## config.mk

```make
export PLATFORM = ihp-sg13g2
export DESIGN_NAME = mux_rr_arb
export DESIGN_NICKNAME = d
export VERILOG_FILES = /design/src/rtl/mux_rr_arb_pkg.sv /design/src/rtl/mux_rr_arb_rr_pick.sv /design/src/rtl/mux_rr_arb.sv
export SDC_FILE = /design/constraint.sdc
export NUM_CORES = 1
export LEC_CHECK = 0
export BUFFER_PORTS_ARGS = -buffer_cell sg13g2_buf_2
export CELL_PAD_IN_SITES_DETAIL_PLACEMENT = 2
export CELL_PAD_IN_SITES_GLOBAL_PLACEMENT = 2
export CORE_MARGIN = 17
export CORE_UTILIZATION = 30
export CTS_CLUSTER_SIZE = 4
export DETAILED_ROUTE_END_ITERATION = 8
export PLACE_DENSITY_LB_ADDON = 0.1
export SETUP_SLACK_MARGIN = 0.4
export SLEW_MARGIN = 20
export SYNTH_ARGS = -nofsm -noshare
export SYNTH_HDL_FRONTEND = slang
export SYNTH_HIERARCHICAL = 1
export SYNTH_SLANG_ARGS = --single-unit
export TNS_END_PERCENT = 10
```

## constraint.sdc

```tcl
create_clock -name clk -period 0.82 [get_ports clk]
set_input_delay 0.123 -clock clk [delete_from_list [all_inputs] [get_ports clk]]
set_output_delay 0.123 -clock clk [all_outputs]
set_load 0.02 [all_outputs]
```

## src/rtl/mux_rr_arb_pkg.sv

```systemverilog
// rtl/mux_rr_arb_pkg.sv - shared state encoding for the round-robin mux capture stage
package mux_rr_arb_pkg;

  typedef enum logic [1:0] {
    IDLE = 2'd0,
    LOAD = 2'd1,
    HOLD = 2'd2
  } state_t;

endpackage

```

## src/rtl/mux_rr_arb_rr_pick.sv

```systemverilog
// rtl/mux_rr_arb_rr_pick.sv - combinational round-robin pick: first set req above last, wrapping at SEL-1
module mux_rr_arb_rr_pick #(
  parameter int SEL  = 4,
  parameter int NSEL = $clog2(SEL)
) (
  input  logic [SEL-1:0]  req,
  input  logic [NSEL-1:0] last,
  output logic            any,
  output logic [NSEL-1:0] winner
);

  localparam int NW = NSEL + 1;

  logic [NSEL:0] idx_w;
  logic          found;

  // Walk the rotated request vector starting just above last; wrap at SEL so the
  // winner never lands on an unused slot when SEL is not a power of two.
  always_comb begin
    any    = |req;
    winner = '0;
    found  = 1'b0;
    idx_w  = '0;
    for (int i = 0; i < SEL; i++) begin
      idx_w = {1'b0, last} + NW'(i) + NW'(1);
      if (idx_w >= NW'(SEL)) begin
        idx_w = idx_w - NW'(SEL);
      end
      if (!found && req[idx_w[NSEL-1:0]]) begin
        winner = idx_w[NSEL-1:0];
        found  = 1'b1;
      end
    end
  end

endmodule

```

## src/rtl/mux_rr_arb.sv

```systemverilog
// rtl/mux_rr_arb.sv - round-robin arbiter driving a registered mux select and capturing mux_out to a valid/ready stream
module mux_rr_arb
  import mux_rr_arb_pkg::*;
#(
  parameter  int WIDTH = 8,
  parameter  int SEL   = 4,
  localparam int NSEL  = $clog2(SEL)
) (
  input  logic             clk,
  input  logic             reset,
  input  logic [SEL-1:0]   req,
  output logic [SEL-1:0]   ack,
  output logic [NSEL-1:0]  sel,
  input  logic [WIDTH-1:0] mux_out,
  output logic [WIDTH-1:0] out_data,
  output logic [NSEL-1:0]  out_chan,
  output logic             out_valid,
  input  logic             out_ready
);

  state_t           state, state_d;
  logic [NSEL-1:0]  last, last_d, sel_d, out_chan_d, winner;
  logic [WIDTH-1:0] out_data_d;
  logic [SEL-1:0]   ack_d;
  logic             out_valid_d, any;

  mux_rr_arb_rr_pick #(
    .SEL  (SEL),
    .NSEL (NSEL)
  ) u_pick (
    .req    (req),
    .last   (last),
    .any    (any),
    .winner (winner)
  );

  always_ff @(posedge clk) begin
    if (reset) begin
      state     <= IDLE;
      sel       <= '0;
      last      <= NSEL'(SEL - 1);
      ack       <= '0;
      out_data  <= '0;
      out_chan  <= '0;
      out_valid <= 1'b0;
    end else begin
      state     <= state_d;
      sel       <= sel_d;
      last      <= last_d;
      ack       <= ack_d;
      out_data  <= out_data_d;
      out_chan  <= out_chan_d;
      out_valid <= out_valid_d;
    end
  end

  always_comb begin
    state_d     = state;
    sel_d       = sel;
    last_d      = last;
    ack_d       = '0;
    out_data_d  = out_data;
    out_chan_d  = out_chan;
    out_valid_d = out_valid;
    case (state)
      IDLE: begin
        if (any) begin
          sel_d   = winner;
          last_d  = winner;
          state_d = LOAD;
        end
      end
      LOAD: begin
        out_data_d  = mux_out;
        out_chan_d  = sel;
        out_valid_d = 1'b1;
        ack_d[sel]  = 1'b1;
        state_d     = HOLD;
      end
      HOLD: begin
        // The handshake cycle doubles as the next arbitration so back-to-back words cost 2 cycles.
        if (out_valid && out_ready) begin
          out_valid_d = 1'b0;
          if (any) begin
            sel_d   = winner;
            last_d  = winner;
            state_d = LOAD;
          end else begin
            state_d = IDLE;
          end
        end
      end
      default: state_d = IDLE;
    endcase
  end

endmodule

```

### After elaboration in Yosys (flattened, before gate mapping)

Cells that the tools add are included.

* flip-flop bits (word level): 21
* input port bits: 15
* output and inout port bits: 17
* word-level logic and storage cells: 81

* add/sub/neg operators: 10
* magnitude comparators: 10
* equal/unequal tests: 4
* muxes and demuxes: 33
* bitwise operators: 1
* reductions and logical operators: 16

Operator list (number)
* $mux W2: 14
* $lt A2 B3 Y1 const B: 5
* $ge A3 B3 Y1 const B: 4
* $mux W1: 10
* $add A3 B1 Y3 const B: 3
* $bmux W1 S2: 4
* $pmux W2 S2: 2
* $sub A2 B1 Y2 const B: 4
* $add A2 B2 Y3 const B: 2
* $pmux W2 S3: 1
* $reduce_and A2 Y1: 3
* $logic_and A1 B1 Y1: 5
* $ne A2 B2 Y1 const B: 2
* $reduce_bool A2 Y1: 2
* $reduce_or A4 Y1: 1
* $add A2 B1 Y3 const B: 1
* $logic_not A1 Y1: 3
* $demux W1 S2: 1
* $eq A2 B1 Y1 const B: 1
* $eq A2 B2 Y1 const B: 1
* $ge A2 B1 Y1 const B: 1
* $logic_not A2 Y1: 1
* $pmux W1 S2: 1
* $reduce_or A2 Y1: 1
* $not A1 Y1: 1

### Logic depth before layout (Yosys ltp)

Gate-level depths: netlist of run 1.

* word-level depth: 18
* gate-level depth with buffers: 5
* mapped depth without buffers: 5

### Modules after synthesis

The synthesis of run 1 kept the hierarchy.

Modules (own cells, without submodules)
* mux_rr_arb: instances 1, cells each 85, area each 1676.5 um^2, seq. area each 1028.8 um^2
* mux_rr_arb_rr_pick: instances 1, cells each 15, area each 150.6 um^2, seq. area each 0.0 um^2

### Worst setup path before layout of run 1

OpenSTA, ideal clock, no wires.

* path type: reg-to-reg
* from: register last[0]
* to: register last[0]
* setup time: 122 ps
* arrival: 655 ps
* data required time: 698 ps
* setup slack: 43 ps
* cell stages (with the launch flop): 6
* buffers on the path: 0
* clock period less this slack: 777 ps
* cell sequence: dfrbpq_1 -> nand2b_1 -> a21o_1 -> nand3_1 -> or2_1 -> mux2_1

* word-level cells in the longest chain between the ends: 18
* elaborated cells on any way between the ends: 42
* those cells by class: 10 x add/sub; 4 x order compare; 22 x mux; 6 x reduce/logical

RTL lines
* start: declaration: line mux_rr_arb.sv:22 `logic [NSEL-1:0] last, last_d, sel_d, out_chan_d, winner;`
* start signal: assignment: line mux_rr_arb.sv:41 `last <= NSEL'(SEL - 1);`
* start signal: assignment: line mux_rr_arb.sv:49 `last <= last_d;`
* branches (longest 14 deep; another with $add A2 B1 Y3)
* $mux W2 (*): line mux_rr_arb_rr_pick.sv:29 `if (!found && req[idx_w[NSEL-1:0]]) begin`
* via winner[0]: line mux_rr_arb.sv:22
* $mux W2 (*): line mux_rr_arb.sv:67, mux_rr_arb.sv:84
* $mux W2: line mux_rr_arb.sv:82 `if (out_valid && out_ready) begin`
* $pmux W2 S2 (*): line mux_rr_arb.sv:65 `case (state)`

Mark *: on every way through the listed nets, which the timed path passes. The select of a mux whose other input is x is not followed.
A chain may end at the register's enable or synchronous reset.

### Worst setup path after layout of run 1

Same ends and word-level chain as after synthesis.

==> flow_metrics.env, run 1 <==
export IMPL_violations="setup timing"
export IMPL_die_w_um=112.0
export IMPL_clock_latency_ps=190
export IMPL_clock_sinks=21
export IMPL_root_buffer="buf_4"
export IMPL_pwr_share_clk_pct=18.5
export IMPL_ios=32
export IMPL_fin_ws_ps=-26.36
export IMPL_outcome="finished, violations left"
export IMPL_grt_pass1_vias=931
export IMPL_final_nets=183
export IMPL_reg2reg_to="last[0]$_SDFFE_PP1P_"
export IMPL_wl_metal3_mm=1.535
export IMPL_finalCritPeriodShare_pct=103.2
export IMPL_period_minus_slack_ps=846.4
export IMPL_clk_pin_slew_ps=40
export IMPL_worstReg2RegStart="last[0]$_SDFFE_PP1P_"
export IMPL_dieArea_um2=12550
export IMPL_grt_usage_pct=4.607
export IMPL_drc=0
export IMPL_leakagePower_nw=210.5
export IMPL_start_util_pct=31.08
export IMPL_most_common_layout_cells="tiehi (21), buf_8 (20), buf_2 (19)"
export IMPL_wl_metal2_mm=2.360
export IMPL_whs_path_depth=3
export IMPL_drt_iter0_drc=20
export IMPL_synth_seq_area_share_pct=56.31
export IMPL_synth_ff_latch_count=21
export IMPL_wl_per_cell_um=23.11
export IMPL_placed_cells=158
export IMPL_cp_start_kind="flop"
export IMPL_rrSetupSlack_ps=-30
export IMPL_postCtsHoldBufs=0
export IMPL_slew_headroom_pct=90.11
export IMPL_slew_violations=0
export IMPL_finClkSkew_ps=5.852
export IMPL_first_pass_iters=2
export IMPL_cts_tree="built"
export IMPL_core_area_um2=5879
export IMPL_setup_viol=2
export IMPL_die_h_um=112.0
export IMPL_vdd_drop_max_v=0.007778
export IMPL_ant_nets=0
export IMPL_critPathLaunch="last[0]$_SDFFE_PP1P_"
export IMPL_seqPwrFrac_pct=61.1
export IMPL_grt_pass1_wl_mm=6.148
export IMPL_p_per_area_nw_per_um2=912.2
export IMPL_holdCritPathClass="in -> reg"
export IMPL_layout_drive_gt1_share_pct=56.21
export IMPL_cp_end_kind="flop"
export IMPL_netlist_area_um2=1827
export IMPL_cts_made_buffers=5
export IMPL_hold_violations=0
export IMPL_internal_power_mw=2.054
export IMPL_r2r_cells=5
export IMPL_final_cells=169
export IMPL_rows=20
export IMPL_rsz0062_at_grt="true"
export IMPL_gp_congestion=0.4759
export IMPL_critical_path_class="reg -> reg"
export IMPL_syn_inst=100
export IMPL_hold_worst_slack_ps=100.4
export IMPL_worstSetupEndpoint="last[0]$_SDFFE_PP1P_"
export IMPL_path_max_fanout=3
export IMPL_overflow=0
export IMPL_drv_fanout=0
export IMPL_grt_start_max_net_pins=9
export IMPL_antenna_found_initial=0
export IMPL_n_fill_cell=371
export IMPL_io_buffers=31
export IMPL_crit_arrival_ps=920
export IMPL_synth_cell_types=23
export IMPL_crit_required_ps=900
export IMPL_clock_path_buffers=2
export IMPL_yosysWarningCount=4
export IMPL_fmax_ghz=1.182
export IMPL_power_switching_uw=536.3
export IMPL_swShare_pct=20.70
export IMPL_pwr_share_comb_pct=20.4
export IMPL_dr_total_vias=838
export IMPL_final_common_cell="tiehi"
export IMPL_maxCapViolations=0
export IMPL_worst_slew_pin_slew_ps=247.9
export IMPL_diodes=0
export IMPL_htree_levels=2
export IMPL_dp_hpwl_mm=3.031
export IMPL_detail_route_wirelength_mm=3.905
export IMPL_tapCellCount=0
export IMPL_syn_area_per_cell_um2=18.27
export IMPL_syn2layout_area_growth_pct=55.41
export IMPL_vias_per_cell=4.959
export IMPL_wl_metal4_um=9
synthesized netlist by cell type:
master / n / share of area [%]
a21o_1: 1 / 0.70
a21oi_1: 12 / 6.0
a21oi_2: 1 / 0.79
buf_2: 2 / 0.99
buf_8: 1 / 1.3
dfrbpq_1: 21 / 56
inv_1: 2 / 0.60
mux2_1: 4 / 4.0
nand2_1: 22 / 8.7
nand2b_1: 3 / 1.5
nand2b_2: 1 / 0.79
nand3_1: 1 / 0.50
nand3b_1: 1 / 0.70
nor2_1: 6 / 2.4
nor2b_1: 5 / 2.5
nor2b_2: 2 / 1.4
nor3_1: 1 / 0.50
nor3_2: 1 / 0.89
nor4_2: 4 / 4.8
o21ai_1: 3 / 1.5
or2_1: 4 / 2.0
or4_2: 1 / 0.89
tiehi: 1 / 0.40
worst min-delay path by stage:
stage	startpoint	to	slack, ps
floorplan	mux_out[1]	out_data[1]$_SDFFE_PP0P_	230
global placement	out_data[4]$_SDFFE_PP0P_	out_data[4]$_SDFFE_PP0P_	290
detailed placement	out_chan[1]$_SDFFE_PP0P_	out_chan[1]$_SDFFE_PP0P_	290
CTS	mux_out[3]	out_data[3]$_SDFFE_PP0P_	100
global route	mux_out[2]	out_data[2]$_SDFFE_PP0P_	90
finish	mux_out[2]	out_data[2]$_SDFFE_PP0P_	100
what timing repair did:
item	CTS	global route
setup buffers	3	0
pin swaps	22	20
setup endpoints to repair	38	38
gates resized for setup	58	5
stage by stage:
step                      utilization [%]  worst slack, ps  TNS [ps]  total power [mW]  instance area (um2)
after floorplan                         -            50.13         0             1.798                 1974
after global placement              39.35           -18.99    -74.05             1.937                 2313
after detailed placement            39.35           -46.11    -150.9             1.952                 2313
after CTS                           48.06           -29.89    -41.86             2.619                 2825
after global routing                48.30           -67.63    -178.5             2.709                 2840
final                               48.30           -26.36    -29.89             2.590                 2840
critical path, cell delays in order (launching register included):
cell and delay, ps:
dfrbpq_2 200, nand2b_1 80, a21o_1 110, nand3_1 110, or2_1 130, mux2_1 110
power groups by stage:
| stage | clock network [mW] | registers, mW | logic [mW] |
|---|---|---|---|
| floorplan | 0 | 1.59 | 0.206 |
| global placement | 0 | 1.57 | 0.370 |
| detailed placement | 0 | 1.57 | 0.383 |
| CTS | 0.509 | 1.58 | 0.526 |
| global route | 0.547 | 1.59 | 0.571 |
| finish | 0.479 | 1.58 | 0.528 |
registers in the layout, indices dropped and copies added (netlist names):
signal / flops
out_chan: 2
state: 2
out_valid: 1
sel: 2
last: 2
out_data: 8
ack: 4
metal layers:
metal | part of all wire, % | track usage [%]
Metal2 | 60 | 12.48
Metal3 | 39 | 6.672
Metal4 | 0.23 | 0
Metal5 | 0 | 0
area by class of cell:
class,instances,area (um2),share of cell area (%)
clock buffers,5,72.58,2.556
flip-flops and latches,21,1058,37.25
clock inverters,3,16.33,0.5751
inverters,2,10.89,0.3834
multi-input cells,73,849.1,29.90
repair buffers,44,680.4,23.96
tie cells,21,152.4,5.367
logic make-up (layout without fill, tap and decap cells):
kind of cell    Yosys count  in the layout  share of synthesized area [%]
simple gates             52             52                          27.51
flops                    21             21                          56.31
compound gates           17             17                          8.937
buf+inv                   5             54                          2.880
mux                       4              4                          3.972
other cells               1             21                         0.3972
No activity file was read; power rests on OpenSTA's default activity.
==> run 2: changes to the inputs <==
--- a/config.mk
+++ b/config.mk
@@ -5,6 +5,7 @@
 export SDC_FILE = /design/constraint.sdc
 export NUM_CORES = 1
 export LEC_CHECK = 0
+export ABC_AREA = 1
 export BUFFER_PORTS_ARGS = -buffer_cell sg13g2_buf_2
 export CELL_PAD_IN_SITES_DETAIL_PLACEMENT = 2
 export CELL_PAD_IN_SITES_GLOBAL_PLACEMENT = 2
==> run 2 against run 1 <==
Against the previous run:
- the run still ends with setup timing unresolved
- worst hold slack got worse by 3.8 ps
- combinational power increased to 2.6 times the previous value
- first-iteration DRC count increased by 100%
- register-to-register slack got worse by 360 ps
- worst setup slack got worse by 360 ps
- global-route usage increased by 0.28 points
- synthesized cell count increased by 34%
- synthesized area increased by 14%
- critical path depth increased by 5
- power increased by 39%
- via count increased by 28%
- wire length increased by 27%
- critical path type unchanged
==> flow_metrics.env, run 2 <==
export IMPL_outcome="finished, violations left"
export IMPL_violations="setup timing"
export IMPL_r2r_cells=10
export IMPL_whs_path_depth=2
export IMPL_overflow=0
export IMPL_tapCellCount=0
export IMPL_die_h_um=117.3
export IMPL_clk_pin_slew_ps=50
export IMPL_syn2layout_area_growth_pct=50.26
export IMPL_synth_top_cell_area_share_pct=49.48
export IMPL_detail_route_wirelength_mm=4.946
export IMPL_first_pass_iters=4
export IMPL_setup_viol=4
export IMPL_gp_congestion=0.4667
export IMPL_diodes=0
export IMPL_core_area_um2=6554
export IMPL_maxCapViolations=0
export IMPL_synthMostInstantiatedCell="nand2_1"
export IMPL_drc=0
export IMPL_fin_ws_ps=-385.6
export IMPL_ios=32
export IMPL_rsz0062_at_grt="true"
export IMPL_synth_top_cells_by_area="dfrbpq_1 (49%), nand2_1 (8.4%), a21oi_1 (7.0%)"
export IMPL_syn_inst=134
export IMPL_die_w_um=117.3
export IMPL_ys_flop_type="dfrbpq_1"
export IMPL_start_util_pct=31.73
export IMPL_synth_comb_area_leader="simple AND/OR/NAND/NOR gates"
export IMPL_slew_violations=0
export IMPL_finalCritPeriodShare_pct=147.0
export IMPL_antenna_found_initial=0
export IMPL_io_buffers=31
export IMPL_final_common_cell="buf_1"
export IMPL_period_minus_slack_ps=1206
export IMPL_synth_top_cell_by_area="dfrbpq_1"
export IMPL_placed_area_um2=2562
export IMPL_clock_latency_ps=190
export IMPL_cp_start_kind="flop"
export IMPL_reg_top3="out_data: 8 flops, ack: 4 flops"
export IMPL_vdd_drop_max_v=0.005791
export IMPL_root_buffer="buf_4"
export IMPL_crit_required_ps=880
export IMPL_hold_end="out_valid$_SDFFE_PP0P_"
export IMPL_cts_tree="built"
export IMPL_htree_levels=2
export IMPL_grt_pass1_wl_mm=7.488
export IMPL_regArea_um2=1060
export IMPL_synth_ff_latch_count=21
export IMPL_rows=21
export IMPL_stdcell_area_um2=3124
export IMPL_worst_slew_pin_slew_ps=138.9
export IMPL_finClkSkew_ps=8.314
export IMPL_worstReg2RegStart="last[0]$_SDFFE_PP1P_"
export IMPL_grt_start_max_net_pins=9
export IMPL_synth_compound_area_share_pct=12.13
export IMPL_final_nets=236
export IMPL_reg2reg_to="sel[0]$_SDFFE_PP0P_"
export IMPL_fmax_ghz=0.8294
export IMPL_yosysWarningCount=4
export IMPL_ant_nets=0
export IMPL_top_register="out_data"
export IMPL_grt_usage_pct=4.886
export IMPL_largest_register_ffs=8
export IMPL_cp_end_kind="flop"
export IMPL_synthSimpleGateAreaFrac_pct=24.61
export IMPL_synth_xor_area_share_pct=1.396
export IMPL_dr_total_vias=1073
export IMPL_multi_input_comb_area_um2=852.8
export IMPL_cts_made_buffers=5
export IMPL_power_mw=3.610
export IMPL_clock_path_buffers=2
export IMPL_synth_mux_area_share_pct=0
export IMPL_p_per_area_nw_per_um2=1155
export IMPL_synthTopCellsByCount="nand2_1 (24), dfrbpq_1 (21), inv_1 (18)"
export IMPL_layout_drive_gt1_share_pct=40.99
export IMPL_grt_pass1_vias=1164
export IMPL_critical_path_class="reg -> reg"
export IMPL_n_fill_cell=439
export IMPL_hold_violations=0
export IMPL_most_common_layout_cells="buf_1 (26), nand2_1 (21), tiehi (21), buf_8 (21), inv_1 (20)"
export IMPL_slew_headroom_pct=94.46
export IMPL_drv_fanout=0
export IMPL_holdCritPathClass="in -> reg"
export IMPL_hold_worst_slack_ps=96.62
export IMPL_path_max_fanout=4
export IMPL_leakagePower_nw=231.7
export IMPL_dieArea_um2=13750
export IMPL_hp_start="out_ready"
export IMPL_rrSetupSlack_ps=-390
export IMPL_dp_hpwl_mm=3.695
export IMPL_crit_arrival_ps=1260
export IMPL_synth_seq_area_share_pct=49.48
export IMPL_synth_cell_types=22
export IMPL_netlist_area_um2=2079
export IMPL_clock_sinks=21
export IMPL_syn_area_per_cell_um2=15.52
export IMPL_drt_iter0_drc=40
export IMPL_wl_per_cell_um=22.28
export IMPL_vias_per_cell=4.833
## run 2: layout make-up
cell class | count | area share (%)
clock buffers | 5 | 2.323
clock inverters | 3 | 0.5226
inverters | 20 | 4.239
multi-input cells | 88 | 27.29
flip-flops and latches | 21 | 33.91
tie cells | 21 | 4.878
repair buffers | 64 | 26.83
## run 2: cell families after synthesis
kind of cell           after synthesis
AND/OR/NAND/NOR                     59
AO/OA/AOI/OAI                       27
buffers and inverters               24
flip-flops                          21
XOR/XNOR                             2
other                                1
## run 2: worst max-delay path by stage
| stage | start | end | slack [ps] | depth (start not counted) |
|---|---|---|---|---|
| 4_1_cts | last[0]$_SDFFE_PP1P_ | sel[0]$_SDFFE_PP0P_ | -320 | 11 |
| 5_1_grt | last[0]$_SDFFE_PP1P_ | sel[0]$_SDFFE_PP0P_ | -500 | 10 |
| 3_3_place_gp | last[0]$_SDFFE_PP1P_ | sel[0]$_SDFFE_PP0P_ | -310 | 11 |
| 3_5_place_dp | last[0]$_SDFFE_PP1P_ | sel[0]$_SDFFE_PP0P_ | -350 | 11 |
| 2_1_floorplan | last[0]$_SDFFE_PP1P_ | sel[0]$_SDFFE_PP0P_ | -160 | 9 |
| 6_report | last[0]$_SDFFE_PP1P_ | sel[0]$_SDFFE_PP0P_ | -390 | 10 |
## run 2: critical path, stage by stage, from the launching register on
cell      delay (ps)
dfrbpq_2         200
buf_2             80
xor2_1           150
nand2_2           90
nand2_2           60
buf_2             90
nor2_2            30
nor2b_2           80
nor2_2            50
nand3_1          130
a21oi_1          110
## run 2: through the flow
step | setup slack [ps] | instances | util (%) | TNS, ps
after global routing | -499.1 | 222 | 47.67 | -2015
after global placement | -305.3 | 202 | 39.09 | -1102
after detailed placement | -345.5 | 202 | 39.09 | -1287
after floorplan | -160.5 | 154 | - | -559.8
after CTS | -324.5 | 216 | 46.23 | -1191
final | -385.6 | 222 | 47.67 | -1425
## run 2: where the power goes
group          internal (mW)  switching (mW)
Clock                  0.236           0.244
Sequential              1.62           0.118
Combinational          0.686           0.706
Total                   2.54            1.07
## run 2: timing repair
item | CTS | global route
setup buffers | 6 | 6
hold buffers | 0 | 0
resized for setup | 41 | 13
pin swaps | 22 | 19
endpoints found under the setup margin | 38 | 38
## run 2: per-layer routing
metal	track usage, %	wire [um]	vias up
Metal1	-	-	596
Metal2	14.12	3154	463
Metal3	6.425	1732	14
Metal4	0	60	0
Metal5	0	0	-
==> run 3: changes to the inputs <==
--- a/config.mk
+++ b/config.mk
@@ -10,10 +10,11 @@
 export CELL_PAD_IN_SITES_DETAIL_PLACEMENT = 2
 export CELL_PAD_IN_SITES_GLOBAL_PLACEMENT = 2
 export CORE_MARGIN = 17
-export CORE_UTILIZATION = 30
+export CORE_UTILIZATION = 31
+export CTS_BUF_LIST = sg13g2_buf_4 sg13g2_buf_8
 export CTS_CLUSTER_SIZE = 4
 export DETAILED_ROUTE_END_ITERATION = 8
-export PLACE_DENSITY_LB_ADDON = 0.1
+export PLACE_DENSITY_LB_ADDON = 0.08
 export SETUP_SLACK_MARGIN = 0.4
 export SLEW_MARGIN = 20
 export SYNTH_ARGS = -nofsm -noshare
==> run 3 against run 2 <==
Against the previous run:
- the run still ends with setup timing unresolved
- cell area decreased by 3.9%
- sequential share of layout area increased by 1.4 points
- worst setup slack improved by 140 ps
- sequential power about the same
- first-iteration DRC count increased by 15%
- combinational power decreased by 13%
==> flow_metrics.env, run 3 (same netlist as run 2, synthesis figures left out) <==
export IMPL_outcome="finished, violations left"
export IMPL_violations="setup timing"
export IMPL_path_max_fanout=8
export IMPL_rsz0062_at_grt="true"
export IMPL_dieArea_um2=13430
export IMPL_clk_pin_slew_ps=40
export IMPL_reg_top3="out_data: 8 flops, ack: 4 flops"
export IMPL_detail_route_wirelength_mm=4.739
export IMPL_placed_cells=203
export IMPL_clock_sinks=21
export IMPL_layout_drive_gt1_share_pct=38.60
export IMPL_syn2layout_area_growth_pct=44.42
export IMPL_cp_start_kind="flop"
export IMPL_vdd_drop_max_v=0.01943
export IMPL_drv_fanout=0
export IMPL_p_per_area_nw_per_um2=1140
export IMPL_fmax_ghz=0.9343
export IMPL_largest_register_ffs=8
export IMPL_dp_slack_ps=-277.5
export IMPL_grt_usage_pct=5.130
export IMPL_top_register="out_data"
export IMPL_placed_area_um2=2562
export IMPL_wl_per_cell_um=22.04
export IMPL_postCtsHoldBufs=0
export IMPL_holdCritPathClass="in -> reg"
export IMPL_io_buffers=31
export IMPL_setup_viol=4
export IMPL_overflow=0
export IMPL_finalCritPeriodShare_pct=130.5
export IMPL_root_buffer="buf_4"
export IMPL_ios=32
export IMPL_antenna_found_initial=0
export IMPL_crit_arrival_ps=1140
export IMPL_grt_start_max_net_pins=9
export IMPL_finClkSkew_ps=4.463
export IMPL_cts_made_buffers=5
export IMPL_cp_end_kind="flop"
export IMPL_fin_util_pct=46.36
export IMPL_core_area_um2=6477
export IMPL_leakagePower_nw=233.4
export IMPL_ant_nets=0
export IMPL_tapCellCount=0
export IMPL_die_h_um=115.9
export IMPL_grt_pass1_wl_mm=7.747
export IMPL_most_common_layout_cells="inv_1 (21), tiehi (21), nand2_1 (20), buf_1 (20), buf_8 (19)"
export IMPL_first_pass_iters=4
export IMPL_clock_path_buffers=2
export IMPL_crit_required_ps=890
export IMPL_slew_violations=0
export IMPL_reg2reg_to="sel[0]$_SDFFE_PP0P_"
export IMPL_die_w_um=115.9
export IMPL_critical_path_class="reg -> reg"
export IMPL_rows=21
export IMPL_gp_congestion=0.4864
export IMPL_worst_slew_pin_slew_ps=121.2
export IMPL_period_minus_slack_ps=1070
export IMPL_worstReg2RegStart="last[0]$_SDFFE_PP1P_"
export IMPL_vias_per_cell=4.786
export IMPL_power_mw=3.422
export IMPL_critPathLaunch="last[0]$_SDFFE_PP1P_"
export IMPL_worstSetupEndpoint="sel[0]$_SDFFE_PP0P_"
export IMPL_drc=0
export IMPL_fin_ws_ps=-250.3
export IMPL_cts_tree="built"
export IMPL_htree_levels=2
export IMPL_drt_iter0_drc=46
export IMPL_diodes=0
export IMPL_dr_total_vias=1029
export IMPL_stdcell_area_um2=3003
export IMPL_clock_latency_ps=190
export IMPL_dp_hpwl_mm=3.725
export IMPL_rrSetupSlack_ps=-250
export IMPL_r2r_cells=10
export IMPL_slew_headroom_pct=95.17
export IMPL_grt_pass1_vias=1165
export IMPL_final_cells=215
export IMPL_maxCapViolations=0
export IMPL_final_nets=229
export IMPL_hold_violations=0
export IMPL_start_util_pct=32.10
[run 3: cell count changes in the layout (fill, tap and decap cells not counted), moves of 2 or more]
cell / change
buf_1: -6
nor3_1: +4
nor3_2: -4
buf_8: -2
nor2_1: +2
nor2_2: -2
[run 3: worst min-delay path by stage]
stage	slack (ps)	cells past startpoint	start	end
detailed placement	280	2	out_data[3]$_SDFFE_PP0P_	out_data[3]$_SDFFE_PP0P_
global route	80	2	out_ready	out_valid$_SDFFE_PP0P_
floorplan	180	1	reset	out_chan[1]$_SDFFE_PP0P_
global placement	270	2	out_ready	out_valid$_SDFFE_PP0P_
CTS	80	2	out_ready	out_valid$_SDFFE_PP0P_
finish	80	2	out_ready	out_valid$_SDFFE_PP0P_
[run 3: per-stage QoR]
step | hold slack [ps] | TNS, ps
after global placement | 273.3 | -969.0
after global routing | 84.47 | -1405
final | 84.55 | -942.8
after floorplan | 175.7 | -559.8
after CTS | 79.75 | -1040
after detailed placement | 279.1 | -1176
[run 3: routing by layer]
layer	vias up	routed length, um	GRT usage (%)
Metal3	4	1622	6.606
Metal1	578	-	-
Metal5	-	0	0
Metal4	0	5	0
Metal2	447	3112	15.09
[run 3: area by class of cell]
cell class / count / area (um2)
clock buffer: 5 / 72.58
clock inverter: 3 / 16.33
fill: 442 / 3475
inverter: 20 / 127.0
multi-input combinational: 88 / 811.0
sequential: 21 / 1061
tie: 21 / 152.4
timing repair buffer: 57 / 762.0
[run 3: repair_timing]
action / 4_1_cts / 5_1_grt
pin swaps: 11 / 11
setup endpoints to repair: 38 / 38
gates resized for setup: 37 / 8
setup buffers: 2 / 2
[run 3: worst max-delay path: stages (launching register included)]
cell	delay, ps
dfrbpq_2	200
buf_8	90
nand2_1	70
nand2_2	70
nor2_2	50
buf_1	80
nor3_2	110
nor2b_1	50
nor2_1	70
nand3_1	100
a21oi_1	80
[run 3: report_power, final]
part,switching (mW),internal [mW]
clock network,0.241,0.236
registers,0.113,1.62
logic,0.620,0.592
total,0.974,2.45
